--- config.mk ---
export PLATFORM = asap7
export DESIGN_NAME = mem_port_arbiter
export DESIGN_NICKNAME = d
export VERILOG_FILES = /design/src/rtl/mem_port_arbiter.sv
export SDC_FILE = /design/constraint.sdc
export NUM_CORES = 1
export LEC_CHECK = 0
export BUFFER_PORTS_ARGS = -buffer_cell BUFx4_ASAP7_75t_R
export CAP_MARGIN = 10
export CORE_ASPECT_RATIO = 0.6
export CORE_MARGIN = 1.2
export CORE_UTILIZATION = 44
export CORNER = BC
export CTS_CLUSTER_SIZE = 20
export DETAILED_ROUTE_END_ITERATION = 6
export HOLD_SLACK_MARGIN = 15.0
export MAX_ROUTING_LAYER = M5
export PLACE_DENSITY = 0.82
export RECOVER_POWER = 50
export SETUP_SLACK_MARGIN = 2.0
export SLEW_MARGIN = 15
export SYNTH_ARGS = -nofsm -noshare
export SYNTH_HDL_FRONTEND = slang
export SYNTH_SLANG_ARGS = --single-unit
--- constraint.sdc ---
# times in ps, capacitances in fF
create_clock -name clk_i -period 260 [get_ports clk_i]
set_clock_uncertainty 15 [all_clocks]
set_input_delay 26 -clock clk_i [delete_from_list [all_inputs] [get_ports clk_i]]
set_output_delay 26 -clock clk_i [all_outputs]
set_load 2 [all_outputs]
--- src/rtl/mem_port_arbiter.sv ---
// mem_port_arbiter: shares one single-ported memory between instruction fetch and the MEM stage,
// one transaction at a time, data first with a streak limit so fetch cannot starve forever.
module mem_port_arbiter #(
   parameter int unsigned MAX_DATA_STREAK = 4
) (
   input  logic        clk_i,
   input  logic        rstn_i,
   input  logic        if_req_i,
   input  logic [31:0] if_addr_i,
   output logic        if_gnt_o,
   output logic        if_rvalid_o,
   output logic [31:0] if_rdata_o,
   input  logic        dm_req_i,
   input  logic        dm_we_i,
   input  logic [31:0] dm_addr_i,
   input  logic [31:0] dm_wdata_i,
   input  logic [3:0]  dm_be_i,
   output logic        dm_gnt_o,
   output logic        dm_rvalid_o,
   output logic [31:0] dm_rdata_o,
   input  logic        flush_i,
   output logic        mem_req_o,
   output logic        mem_we_o,
   output logic [31:0] mem_addr_o,
   output logic [31:0] mem_wdata_o,
   output logic [3:0]  mem_be_o,
   input  logic        mem_gnt_i,
   input  logic        mem_rvalid_i,
   input  logic [31:0] mem_rdata_i
);
   typedef enum logic [1:0] {S_IDLE, S_REQ, S_WAIT} state_t;
   localparam logic [3:0] MAX_S = 4'(MAX_DATA_STREAK);
   state_t      state_q, state_d;
   logic        owner_q, owner_d;
   logic        drop_q, drop_d;
   logic [3:0]  streak_q, streak_d;
   logic        we_q, we_d;
   logic [31:0] addr_q, addr_d;
   logic [31:0] wdata_q, wdata_d;
   logic [3:0]  be_q, be_d;
   logic        dm_win, if_win, rsp;
   // owner: 1 = fetch, 0 = data; grants are held off while reset is asserted
   always_comb begin
      dm_win   = rstn_i && state_q == S_IDLE && dm_req_i && (streak_q < MAX_S || !if_req_i || flush_i);
      if_win   = rstn_i && state_q == S_IDLE && !dm_win && if_req_i && !flush_i;
      rsp      = state_q == S_WAIT && mem_rvalid_i;
      state_d  = state_q;
      owner_d  = owner_q;
      drop_d   = drop_q;
      streak_d = streak_q;
      we_d     = we_q;
      addr_d   = addr_q;
      wdata_d  = wdata_q;
      be_d     = be_q;
      case (state_q)
         S_IDLE:  state_d = (dm_win || if_win) ? S_REQ : S_IDLE;
         S_REQ:   state_d = mem_gnt_i ? S_WAIT : S_REQ;
         S_WAIT:  state_d = mem_rvalid_i ? S_IDLE : S_WAIT;
         default: state_d = S_IDLE;
      endcase
      if (dm_win) begin
         owner_d  = 1'b0;
         we_d     = dm_we_i;
         addr_d   = dm_addr_i;
         wdata_d  = dm_wdata_i;
         be_d     = dm_be_i;
         streak_d = !if_req_i ? 4'd0 : (streak_q >= MAX_S ? MAX_S : streak_q + 4'd1);
      end else if (if_win) begin
         owner_d  = 1'b1;
         we_d     = 1'b0;
         addr_d   = if_addr_i;
         wdata_d  = 32'd0;
         be_d     = 4'hF;
         streak_d = 4'd0;
      end
      if (state_q != S_IDLE && owner_q && flush_i) drop_d = 1'b1;
      if (state_d == S_IDLE) drop_d = 1'b0;
   end
   always_ff @(posedge clk_i or negedge rstn_i) begin
      if (!rstn_i) begin
         state_q  <= S_IDLE;
         owner_q  <= 1'b0;
         drop_q   <= 1'b0;
         streak_q <= 4'd0;
         we_q     <= 1'b0;
         addr_q   <= 32'd0;
         wdata_q  <= 32'd0;
         be_q     <= 4'd0;
      end else begin
         state_q  <= state_d;
         owner_q  <= owner_d;
         drop_q   <= drop_d;
         streak_q <= streak_d;
         we_q     <= we_d;
         addr_q   <= addr_d;
         wdata_q  <= wdata_d;
         be_q     <= be_d;
      end
   end
   // a fetch response is also killed by a flush arriving in the same cycle as the data
   assign if_gnt_o    = if_win;
   assign dm_gnt_o    = dm_win;
   assign if_rvalid_o = rsp && owner_q && !drop_q && !flush_i;
   assign dm_rvalid_o = rsp && !owner_q;
   assign if_rdata_o  = mem_rdata_i;
   assign dm_rdata_o  = mem_rdata_i;
   assign mem_req_o   = state_q == S_REQ;
   assign mem_we_o    = we_q;
   assign mem_addr_o  = addr_q;
   assign mem_wdata_o = wdata_q;
   assign mem_be_o    = be_q;
endmodule

# Word level (Yosys, flattened, before mapping)
# Index checks and enable logic that the tools add are counted.
[word_totals] register_bits=77 latch_bits=0 mem_bits_rw=0 romBits=0 inputBits=140 out_inout_bits=138 word_cells=59 mem_count=0
[op_classes] add_sub_neg=1 multipliers=0 n_div=0 n_lt_le_gt_ge=2 eq_ne=2 shift=0 muxes=20 bitwise_logic=0 n_reduce_logical=26
[ops] op="two-way mux 32 bit" count=4
[ops] op="two-way mux 4 bit" count=6
[ops] op="logical AND 1 bit" count=13
[ops] op="two-way mux 1 bit" count=7
[ops] op="case mux 2 bit (3 select lines)" count=1
[ops] op="nonzero test 2 bit" count=3
[ops] op="logical NOT 1 bit" count=5
[ops] op="adder 4 x 1 -> 4 bit, second input constant" count=1
[ops] op=">= comparator 4 x 3 -> 1 bit, second input constant" count=1
[ops] op="logical NOT 2 bit" count=2
[ops] op="less-than comparator 4 x 3 -> 1 bit, second input constant" count=1
[ops] op="two-way mux 2 bit" count=2
[ops] op="logical OR 1 bit" count=3
[ops] op="equality test 2 x 1 -> 1 bit, second input constant" count=1
[ops] op="equality test 2 bit, second input constant" count=1

# Depth between registers and ports, before layout
# Gate-level depths: netlist of the first run.
[depth] ltp_word=13 ltp_mapped=6 mapped_depth_nobuf=4

# Worst setup path before layout of the first run
# OpenSTA, ideal clock, no wires.
[synth_path] path_kind="flip-flop to flip-flop" from="reg state_q[0]" to="reg addr_q[10], in the netlist mem_addr_o[10]" setup_ps=14.8 t_arrival_ps=163.9 required_ps=230.2 path_slack_ps=66.3 path_stages_with_launch=6 path_buffers=2 synth_period_minus_slack_ps=193.7 path_cell_list="DFFASRHQNx1 > AND3x1 > AND4x1 > BUFx3 > BUFx3 > AO222x2"
[synth_between] elab_chain_cells=9 word_cells_on_any_way=10 cone_classes="1 x mux; 9 x reduce/logical"
[synth_rtl] element="from (decl)" line_no="33" source="state_t state_q, state_d;"
[synth_rtl] element="from (signal assigned)" line_no="90" source="state_q <= state_d;"
[synth_rtl] element="logical NOT 2 bit (*)" line_no="44, 45"
[synth_rtl] element="logical AND 1 bit (*)" line_no="44, 45"
[synth_rtl] element="logical AND 1 bit (2 in a row)" line_no="44" source="dm_win = rstn_i && state_q == S_IDLE && dm_req_i && (streak_q < MAX_S || !if_req_i || flush_i);"
[synth_rtl] element="logical NOT 1 bit" line_no="45" source="if_win = rstn_i && state_q == S_IDLE && !dm_win && if_req_i && !flush_i;"
[synth_rtl] element="logical AND 1 bit (3 in a row)" line_no="45"
[synth_rtl] element="nonzero test 2 bit (no line)"
[synth_rtl] element="to (signal assigned)" line_no="95" source="addr_q <= addr_d;"
[synth_rtl] element="to (decl)" line_no="38" source="logic [31:0] addr_q, addr_d;"
# Every way passes the cells marked *; elsewhere a longest branch is shown, timed or not.
# A chain may end at the register's enable or synchronous reset.

# Final worst setup path of the first run
[layout_path] from="reg state_q[0]" to="out if_gnt_o"
[layout_between] elab_chain_cells=8
[layout_rtl] element="logical NOT 2 bit (*)" line_no="44, 45"
[layout_rtl] element="logical AND 1 bit (*)" line_no="44, 45"
[layout_rtl] element="logical AND 1 bit (2 in a row)" line_no="44"
[layout_rtl] element="logical NOT 1 bit" line_no="45"
[layout_rtl] element="logical AND 1 bit (*) (3 in a row)" line_no="45"
[layout_rtl] element="to (decl)" line_no="10" source="output logic if_gnt_o,"
# Marked as above.

==> results.cfg, run 1 <==
[synthesis]
yosys.area.top_type = DFFASRHQNx1
ys_ff_latch = 76
ys.flop_type = DFFASRHQNx1
netlist_instances = 358
synth_common_cells = INVx1, BUFx2, DFFASRHQNx1, AO22x1, AO222x2
synth_area_um2 = 53.32
synth_top_cell_area_share_pct = 54.03
synth.distinct_cells = 23
synthArstFlopShare_pct = 100.0
yosysSeqAreaShare_pct = 54.03
yosysMostFrequentCell = INVx1
synthTopCellsByArea = DFFASRHQNx1, BUFx2, AO222x2
syn-mean-instance-area_um2 = 0.1489
yosysWarnings = 1

[route]
dr.first_iter.drc_count = 125
routed_wl_um = 1818
via_per_inst = 6.241
vias = 5604
drcViolationCount = 0
ant_nets = 0
wl_per_cell_um = 2.024
drt-pass1-iter-count = 4

[placement]
placedInstanceArea_um2 = 71.50
dp.cells = 601
io_buffers = 181
gp_congestion = 0.5746
dp_hpwl_um = 1057

[setup_path]
critPathMaxFanout = 13
worst-setup-path-type = register to primary output
cp-start-kind = register
path_cells = AND3x1 -> AND4x2 -> BUFx4
cp_num_buf_inv = 1
end_kind = primary output
worstPathRequired_ps = 219
cp-startpoint = state_q[0]
reg2reg_from = state_q[0]
max_stage_delay_ps = 47
worstPathArrival_ps = 197
cp_top_family = simple AND/OR/NAND/NOR gates
crit_slowest_cell = DFFASRHQNx1

[cells_and_area]
utilization_pct = 78.97
diodes = 0
syn_to_final_growth_pct = 75.39
final_layout_size_suffix_gt1_share_pct = 62.92
nets = 971
fin_cells = 898
final_cell_area_um2 = 93.52

[power_and_ir_drop]
total_power_w = 0.002252
leakage_nw = 45.41
cellPowerDensity_mw_per_mm2 = 24080
irDropWorstVdd_uv = 7329

[flow_run]
drv_cap = 0

[floorplan]
io_pins = 278
rows = 31
chipHeight_um = 10.93
die_w_um = 16.61
initial_core_util_pct = 45.03
core_um2 = 118.4
die_area_um2 = 181.5

[clocking]
clk_pin_slew_ps = 18
clock_sinks = 76
insertion_delay_ps = 47
clock_tree.buffer_depth = 2
cts_tree = built
h-tree-depth = 3
root_buffer = BUFx4
numCtsBuffers = 9

[grt]
grt_pass1_wl_um = 2359
grt-ovfl-total = 0
grt_max_degree = 61
grt_pass1_vias = 4612
grt_usage_pct = 13.20

[sta]
finalSetupViolCount = 0
max-slew-margin-rel_pct = 31.35
hold_slack_ps = -1.304
worstMarginPinSlew_ps = 219.7
hold_viol = 6
rsz0062_at_grt = no
post-route-period-util_pct = 91.72
min_period_ps = 238.5
finalSetupTns_ps = 0
fmax_mhz = 4194
slew_violations = 0

[min_path]
hold_path_startpoint = dm_addr_i[10]
worstHoldPathType = primary input to register

[run_status]
status = complete, but fails checks
violations = negative hold slack
## path summary, 6_finish.rpt
| path | endpoint | slack (ps) | cells past startpoint |
|---|---|---|---|
| setup / recovery | if_gnt_o | 22 | 3 |
| hold reg to reg | streak_q[1] | 39 | 2 |
| hold / removal | mem_addr_o[10] | -1 | 3 |
| min in group asynchronous | mem_addr_o[17] | 27 | 5 |
| setup reg to reg | mem_addr_o[28] | 36 | 7 |
| max in group asynchronous | mem_wdata_o[1] | 133 | 4 |
## per-stage QoR
stage               setup WS [ps]  hold slack [ps]
floorplan                   66.33           -5.904
global placement            46.55            21.47
detailed placement          43.95            21.23
CTS                         7.321           -16.95
global route                14.32           -3.509
finish                      21.54           -1.304
## worst register-to-register path: cells and delay by family (launching register included)
kind                   cells  stage delay (ps)
AOI/OAI and AO/OA          2               51
DFF                        1               47
and+or+nand+nor            2               51
buffers and inverters      3               56
## kinds of logic after synthesis
| family | after synthesis | synth area share, % |
|---|---|---|
| buf+inv | 172 | 19.03 |
| simple gates | 29 | 5.223 |
| other cells | 1 | 0.08203 |
| compound gates | 80 | 21.63 |
| flops | 76 | 54.03 |
## routing by layer
metal	global-route usage, %	wire [um]
M5	3.865	115
M2	22.63	557
M7	-	0
M4	5.780	258
M3	18.00	887
M6	-	0
## cell usage in the layout (no fill, tap or decap), types with 2 or more instances in the layout
cell type,Yosys,final
OR5x1,5,5
OA31x2,2,2
AND3x1,5,5
INVx5,0,2
INVx3,0,2
INVx1,89,89
BUFx2,77,282
AND4x1,4,3
BUFx4,0,190
NAND2x1,8,8
OA211x2,5,5
AO21x1,6,6
TIEHIx1,1,76
AO22x1,34,34
AND2x2,3,3
AOI22x1,4,4
DFFASRHQNx1,76,76
BUFx3,4,6
BUFx6f,2,3
AO222x2,27,27
## state kept, by name, summed over array words and instances, names as in the netlist
register / count
mem_we_o: 1
mem_wdata_o: 32
streak_q: 3
owner_q: 1
state_q: 2
mem_be_o: 4
mem_addr_o: 32
drop_q: 1
## what timing repair did
action / CTS / global route
setup buffers: 2 / 2
setup endpoints to repair: 2 / 2
resized for setup: 0 / 1
hold buffers: 126 / 151
endpoints found under the hold margin: 91 / 46
## final cells by class
class / count / area (um2)
repair buffers: 470 / 39.85
well taps: 62 / 1.808
clock inverters: 5 / 0.4374
tie cells: 76 / 3.324
clock buffers: 11 / 1.064
flip-flops and latches: 76 / 28.81
fillers: 448 / 24.90
inverters: 89 / 3.893
multi-input cells: 109 / 14.33
## report_power, final
part           switching (W)  internal, W  total [W]
logic               0.000499     0.000729    0.00123
registers          0.0000700     0.000685   0.000755
clock network       0.000163     0.000105   0.000269
total               0.000733      0.00152    0.00225
Note: power is estimated with default switching activity, not from simulation.
==> inputs of run 2 (changes only) <==
--- a/config.mk
+++ b/config.mk
@@ -6,9 +6,10 @@
 export NUM_CORES = 1
 export LEC_CHECK = 0
+export ABC_AREA = 1
 export BUFFER_PORTS_ARGS = -buffer_cell BUFx4_ASAP7_75t_R
 export CAP_MARGIN = 10
 export CORE_ASPECT_RATIO = 0.6
 export CORE_MARGIN = 1.2
-export CORE_UTILIZATION = 44
+export CORE_UTILIZATION = 47
 export CORNER = BC
 export CTS_CLUSTER_SIZE = 20
@@ -16,5 +17,5 @@
 export HOLD_SLACK_MARGIN = 15.0
 export MAX_ROUTING_LAYER = M5
-export PLACE_DENSITY = 0.82
+export PLACE_DENSITY = 0.83
 export RECOVER_POWER = 50
 export SETUP_SLACK_MARGIN = 2.0
--- a/constraint.sdc
+++ b/constraint.sdc
@@ -4,3 +4,3 @@
 set_input_delay 26 -clock clk_i [delete_from_list [all_inputs] [get_ports clk_i]]
 set_output_delay 26 -clock clk_i [all_outputs]
-set_load 2 [all_outputs]
+set_load 1 [all_outputs]
==> run 2 against run 1 <==
The flow still finishes with violations (negative hold slack). Clock power increased by 17%. Wire length is 12% higher. Count of clock-buffer cells in the layout is the same. Total power up 14%. Die area is 9.5% higher. Cell count is 20% higher. Critical path depth increased by 4. Hold slack got worse by 7.8 ps. Global-route usage grew 0.58 points. First-iteration DRC count grew 17%. Maximum frequency shrank 5.6%. Sequential power is 13% higher.
==> results.cfg, run 2 <==
[run_status]
status = complete, but fails checks
violations = negative hold slack

[sta]
hold_slack_ps = -9.075
finalSetupViolCount = 0
fmax_mhz = 3957
min_period_ps = 252.7
slew_violations = 0
finalSetupTns_ps = 0
worstMarginPinSlew_ps = 245.4
rsz0062_at_grt = no
hold_viol = 15
max-slew-margin-rel_pct = 23.32
post-route-period-util_pct = 97.20

[grt]
grt_pass1_wl_um = 2742
grt_pass1_vias = 5505
grt_max_degree = 61
grt-ovfl-total = 0
grt_usage_pct = 13.77

[floorplan]
initial_core_util_pct = 49.20
rows = 32
core_um2 = 129.2
die_w_um = 17.42
chipHeight_um = 11.41
die_area_um2 = 198.7
io_pins = 278

[power_and_ir_drop]
cellPowerDensity_mw_per_mm2 = 23770
irDropWorstVdd_uv = 6585
total_power_w = 0.002567
leakage_nw = 55.34

[flow_run]
drv_cap = 0

[setup_path]
critPathMaxFanout = 32
cp-start-kind = register
worstPathArrival_ps = 273
worst-setup-path-type = register to register
end_kind = register
worstPathRequired_ps = 280

[synthesis]
yosysMostFrequentCell = INVx1
synth.distinct_cells = 21
synthTopCellsByArea = DFFASRHQNx1, BUFx2, AOI22x1
yosysSeqAreaShare_pct = 45.31
synth_top_cell_area_share_pct = 45.31
yosysWarnings = 1
netlist_instances = 483
synthArstFlopShare_pct = 100.0
synth_common_cells = INVx1, BUFx2, DFFASRHQNx1, NAND2x1, NOR2x1
synth_area_um2 = 63.58
ys_ff_latch = 76
syn-mean-instance-area_um2 = 0.1316
yosys.area.top_type = DFFASRHQNx1
ys.flop_type = DFFASRHQNx1

[clocking]
cts_tree = built
numCtsBuffers = 9
insertion_delay_ps = 48
clock_tree.buffer_depth = 2
h-tree-depth = 3
postCtsSetupRepairBufs = 0
clock_sinks = 76
root_buffer = BUFx4
clk_pin_slew_ps = 21

[cells_and_area]
final_layout_size_suffix_gt1_share_pct = 54.00
final_cell_area_um2 = 108.0
nets = 1148
final_common_cell = BUFx2
syn_to_final_growth_pct = 69.85
fin_cells = 1077
final_cell_mix = BUFx2, BUFx4, INVx1
diodes = 0

[route]
drcViolationCount = 0
wl_per_cell_um = 1.892
drt-pass1-iter-count = 3
ant_nets = 0
dr.first_iter.drc_count = 146
routed_wl_um = 2038
vias = 6548
via_per_inst = 6.080

[placement]
placedInstanceArea_um2 = 81.69
gp_congestion = 0.6270
io_buffers = 181
dp_hpwl_um = 1201
dp.cells = 728

[min_path]
worstHoldPathType = primary input to register
[run 2: power breakdown]
part / leakage (nW) / total, W / internal, W / switching (W)
clock network: 1.47 / 0.000316 / 0.000141 / 0.000175
registers: 8.78 / 0.000853 / 0.000723 / 0.000130
logic: 45.1 / 0.00140 / 0.000785 / 0.000613
total: 55.3 / 0.00257 / 0.00165 / 0.000918
[run 2: worst paths after layout]
kind	start	end	slack [ps]	cells past startpoint
max	state_q[1]	mem_addr_o[28]	7	7
min	dm_addr_i[16]	mem_addr_o[16]	-9	4
max reg2reg	state_q[1]	mem_addr_o[28]	7	7
min reg2reg	mem_wdata_o[9]	mem_wdata_o[9]	35	2
max in group asynchronous	rstn_i	mem_addr_o[5]	121	5
min in group asynchronous	rstn_i	mem_wdata_o[0]	24	5
[run 2: worst max-delay path: stages (launching register included)]
cell and delay [ps]:
DFFASRHQNx1 56, NAND3x1 20, INVx2 15, BUFx3 41
AOI22x1 22, BUFx2 21, OAI21x1 8, BUFx2 14
[run 2: cells by family (layout without fill, tap and decap cells)]
kind of cell / Yosys count / count (layout) / share of synthesized area [%]
AND/OR/NAND/NOR: 82 / 82 / 11.53
buffers and inverters: 210 / 665 / 19.10
other: 1 / 76 / 0.06879
AO/OA/AOI/OAI: 114 / 114 / 23.99
flip-flops: 76 / 76 / 45.31
[run 2: area by class of cell]
cell class	count	area, um2
clock buffer	11	1.327
sequential	76	28.81
clock inverter	5	0.7144
timing repair buffer	526	43.96
multi-input combinational	196	22.58
fill	520	21.24
inverter	123	5.409
tie	76	3.324
tap	64	1.866
[run 2: timing repair]
item | 4_1_cts | 5_1_grt
gates resized for setup | 0 | 0
hold buffers | 152 | 181
setup endpoints to repair | 0 | 0
endpoints found under the hold margin | 92 | 43
[run 2: layer usage]
metal	vias to the layer above	global-route usage [%]	wire, um
M1	2406	-	-
M2	3366	22.91	643
M3	568	20.29	1040
M4	208	5.501	253
M5	0	3.411	101
M6	0	-	0
M7	-	-	0
[run 2: metrics by stage]
step / utilization, % / setup slack (ps)
2_1_floorplan: - / 65.35
3_3_place_gp: 63.21 / 47.66
3_5_place_dp: 63.21 / 47.17
4_1_cts: 73.36 / 15.37
5_1_grt: 83.56 / 2.375
6_report: 83.56 / 7.280
==> inputs of run 3 (changes only) <==
- ABC_AREA: 1 -> unset
- CORE_UTILIZATION: 47 -> 44
- PLACE_DENSITY: 0.83 -> 0.82
==> run 3 against run 2 <==
The run still ends with negative hold slack unresolved. Flip-flop and latch count unchanged. Clock power decreased by 6.6%. Critical path depth decreased by 3. Non-clock buffer count decreased by 56. Via count decreased by 17%. Sequential power decreased by 11%. Setup slack improved by 2.0 ps. Total power decreased by 14%. Sequential share of layout area increased by 4.1 points. Cell count decreased by 17%. Core utilization decreased by 4.4 points. Critical path type is now register to primary output. Largest cell class unchanged.
==> results.cfg, run 3 (same netlist as run 1, synthesis figures left out) <==
[cells_and_area]
utilization_pct = 79.12
diodes = 0
nets = 971
final_layout_size_suffix_gt1_share_pct = 62.83
final_common_cell = BUFx2
syn_to_final_growth_pct = 75.72
fin_cells = 896
fill_cells = 458
final_cell_mix = BUFx2, BUFx4, INVx1

[route]
dr.first_iter.drc_count = 145
drt-pass1-iter-count = 3
vias = 5462
routed_wl_um = 1771
drcViolationCount = 0
wl_per_cell_um = 1.977
via_per_inst = 6.096
ant_nets = 0

[sta]
max-slew-margin-rel_pct = 33.37
worstMarginPinSlew_ps = 213.2
slew_violations = 0
post-route-period-util_pct = 96.45
min_period_ps = 250.8
fmax_mhz = 3988
hold_slack_ps = -0.5711
hold_viol = 2
finalSetupTns_ps = 0
finalSetupViolCount = 0
rsz0062_at_grt = no

[floorplan]
rows = 31
initial_core_util_pct = 45.03
die_area_um2 = 181.5
die_w_um = 16.61
core_um2 = 118.4
io_pins = 278
chipHeight_um = 10.93

[placement]
io_buffers = 181
dp.cells = 601
dp_hpwl_um = 1073
gp_congestion = 0.5753

[setup_path]
max_stage_delay_ps = 51
cp-start-kind = register
critPathMaxFanout = 33
worstPathArrival_ps = 210
worst-setup-path-type = register to primary output
worstPathRequired_ps = 219
end_kind = primary output
crit_slowest_cell = DFFASRHQNx1
path_cells = AND4x1 -> OA31x2 -> BUFx6f -> BUFx4

[grt]
grt_usage_pct = 12.96
use_m2_pct = 22.68
grt_pass1_wl_um = 2321
grt_max_degree = 61
grt_busiest_layer = M2
grt-ovfl-total = 0
grt_pass1_vias = 4591
globalRoutem3Util_pct = 17.60
m4_usage_pct = 5.504

[power_and_ir_drop]
switching_power_w = 0.0006493
switching_share_pct = 29.46
p_seq_share_pct = 34.4
irDropWorstVdd_uv = 6745
cellPowerDensity_mw_per_mm2 = 23530
p_clk_share_pct = 13.4
pwr-share-comb_pct = 52.2
internal_power_w = 0.001555
leakage_nw = 45.71

[clocking]
cts_tree = built
clock_sinks = 76
insertion_delay_ps = 47
h-tree-depth = 3
clk_pin_slew_ps = 17
clock_tree.buffer_depth = 2
numCtsBuffers = 9
root_buffer = BUFx4

[min_path]
worstHoldPathType = primary input to register

[run_status]
status = complete, but fails checks
violations = negative hold slack

[flow_run]
drv_cap = 0
[run 3: changes by cell type in the layout (fill, tap and decap cells not counted), moves of 5 or more]
cell,previous run,this run
OAI22x1,33,0
AOI22x1,37,4
NAND2x1,38,8
BUFx2,334,277
AO22x1,0,34
AO222x2,0,27
OAI21x1,37,0
OR5x1,0,5
NOR2x1,38,1
INVx1,121,89
[run 3: cell type report]
cell class | instances | area [um2] | share of cell area (%)
clock buffer | 11 | 1.385 | 1.478
tap | 62 | 1.808 | 1.930
sequential | 76 | 28.81 | 30.75
inverter | 89 | 3.893 | 4.155
tie | 76 | 3.324 | 3.548
timing repair buffer | 470 | 39.89 | 42.58
multi-input combinational | 109 | 14.33 | 15.30
clock inverter | 3 | 0.2479 | 0.2646
[run 3: metal layers]
metal,share of wire (%),wire length (um)
M2,31,555
M5,6.0,106
M4,15,261
M6,0,0
M7,0,0
M3,48,847
[run 3: critical path: cells and delay by family, from the launching register on]
| kind | cells | cell delay, ps |
|---|---|---|
| compound gates | 1 | 29 |
| buf+inv | 2 | 47 |
| flops | 1 | 51 |
| simple gates | 1 | 28 |
[run 3: repair_timing]
action	in CTS	in global routing
setup buffers	1	4
pin swaps	0	0
resized for setup	0	1
endpoints found under the setup margin	2	2
hold endpoints to repair	91	40
hold buffers	125	151
[run 3: through the flow]
stage                     cell area (um2)  setup slack [ps]  power (W)
after CTS                           82.33             2.835   0.002048
after floorplan                     56.60             66.33   0.001204
final                               93.69             9.242   0.002204
after detailed placement            71.50             44.12   0.001630
after global placement              71.50             46.63   0.001622
after global routing                93.69             3.244   0.002272
[run 3: final timing paths]
path | startpoint | end | slack (ps) | depth (start not counted)
min | dm_addr_i[10] | mem_addr_o[10] | -0.6 | 3
min in group asynchronous | rstn_i | mem_addr_o[23] | 26 | 5
max reg2reg | state_q[1] | mem_addr_o[30] | 38 | 7
min reg2reg | streak_q[1] | streak_q[1] | 38 | 2
max | state_q[1] | dm_gnt_o | 9 | 4
max in group asynchronous | rstn_i | mem_wdata_o[18] | 150 | 3
[run 3: power by group through the flow]
stage / combinational [W] / clock, W / sequential, W
2_1_floorplan: 0.000447 / 0 / 0.000758
3_3_place_gp: 0.000857 / 0 / 0.000765
3_5_place_dp: 0.000865 / 0 / 0.000765
4_1_cts: 0.000998 / 0.000297 / 0.000753
5_1_grt: 0.00120 / 0.000310 / 0.000765
6_report: 0.00115 / 0.000295 / 0.000758
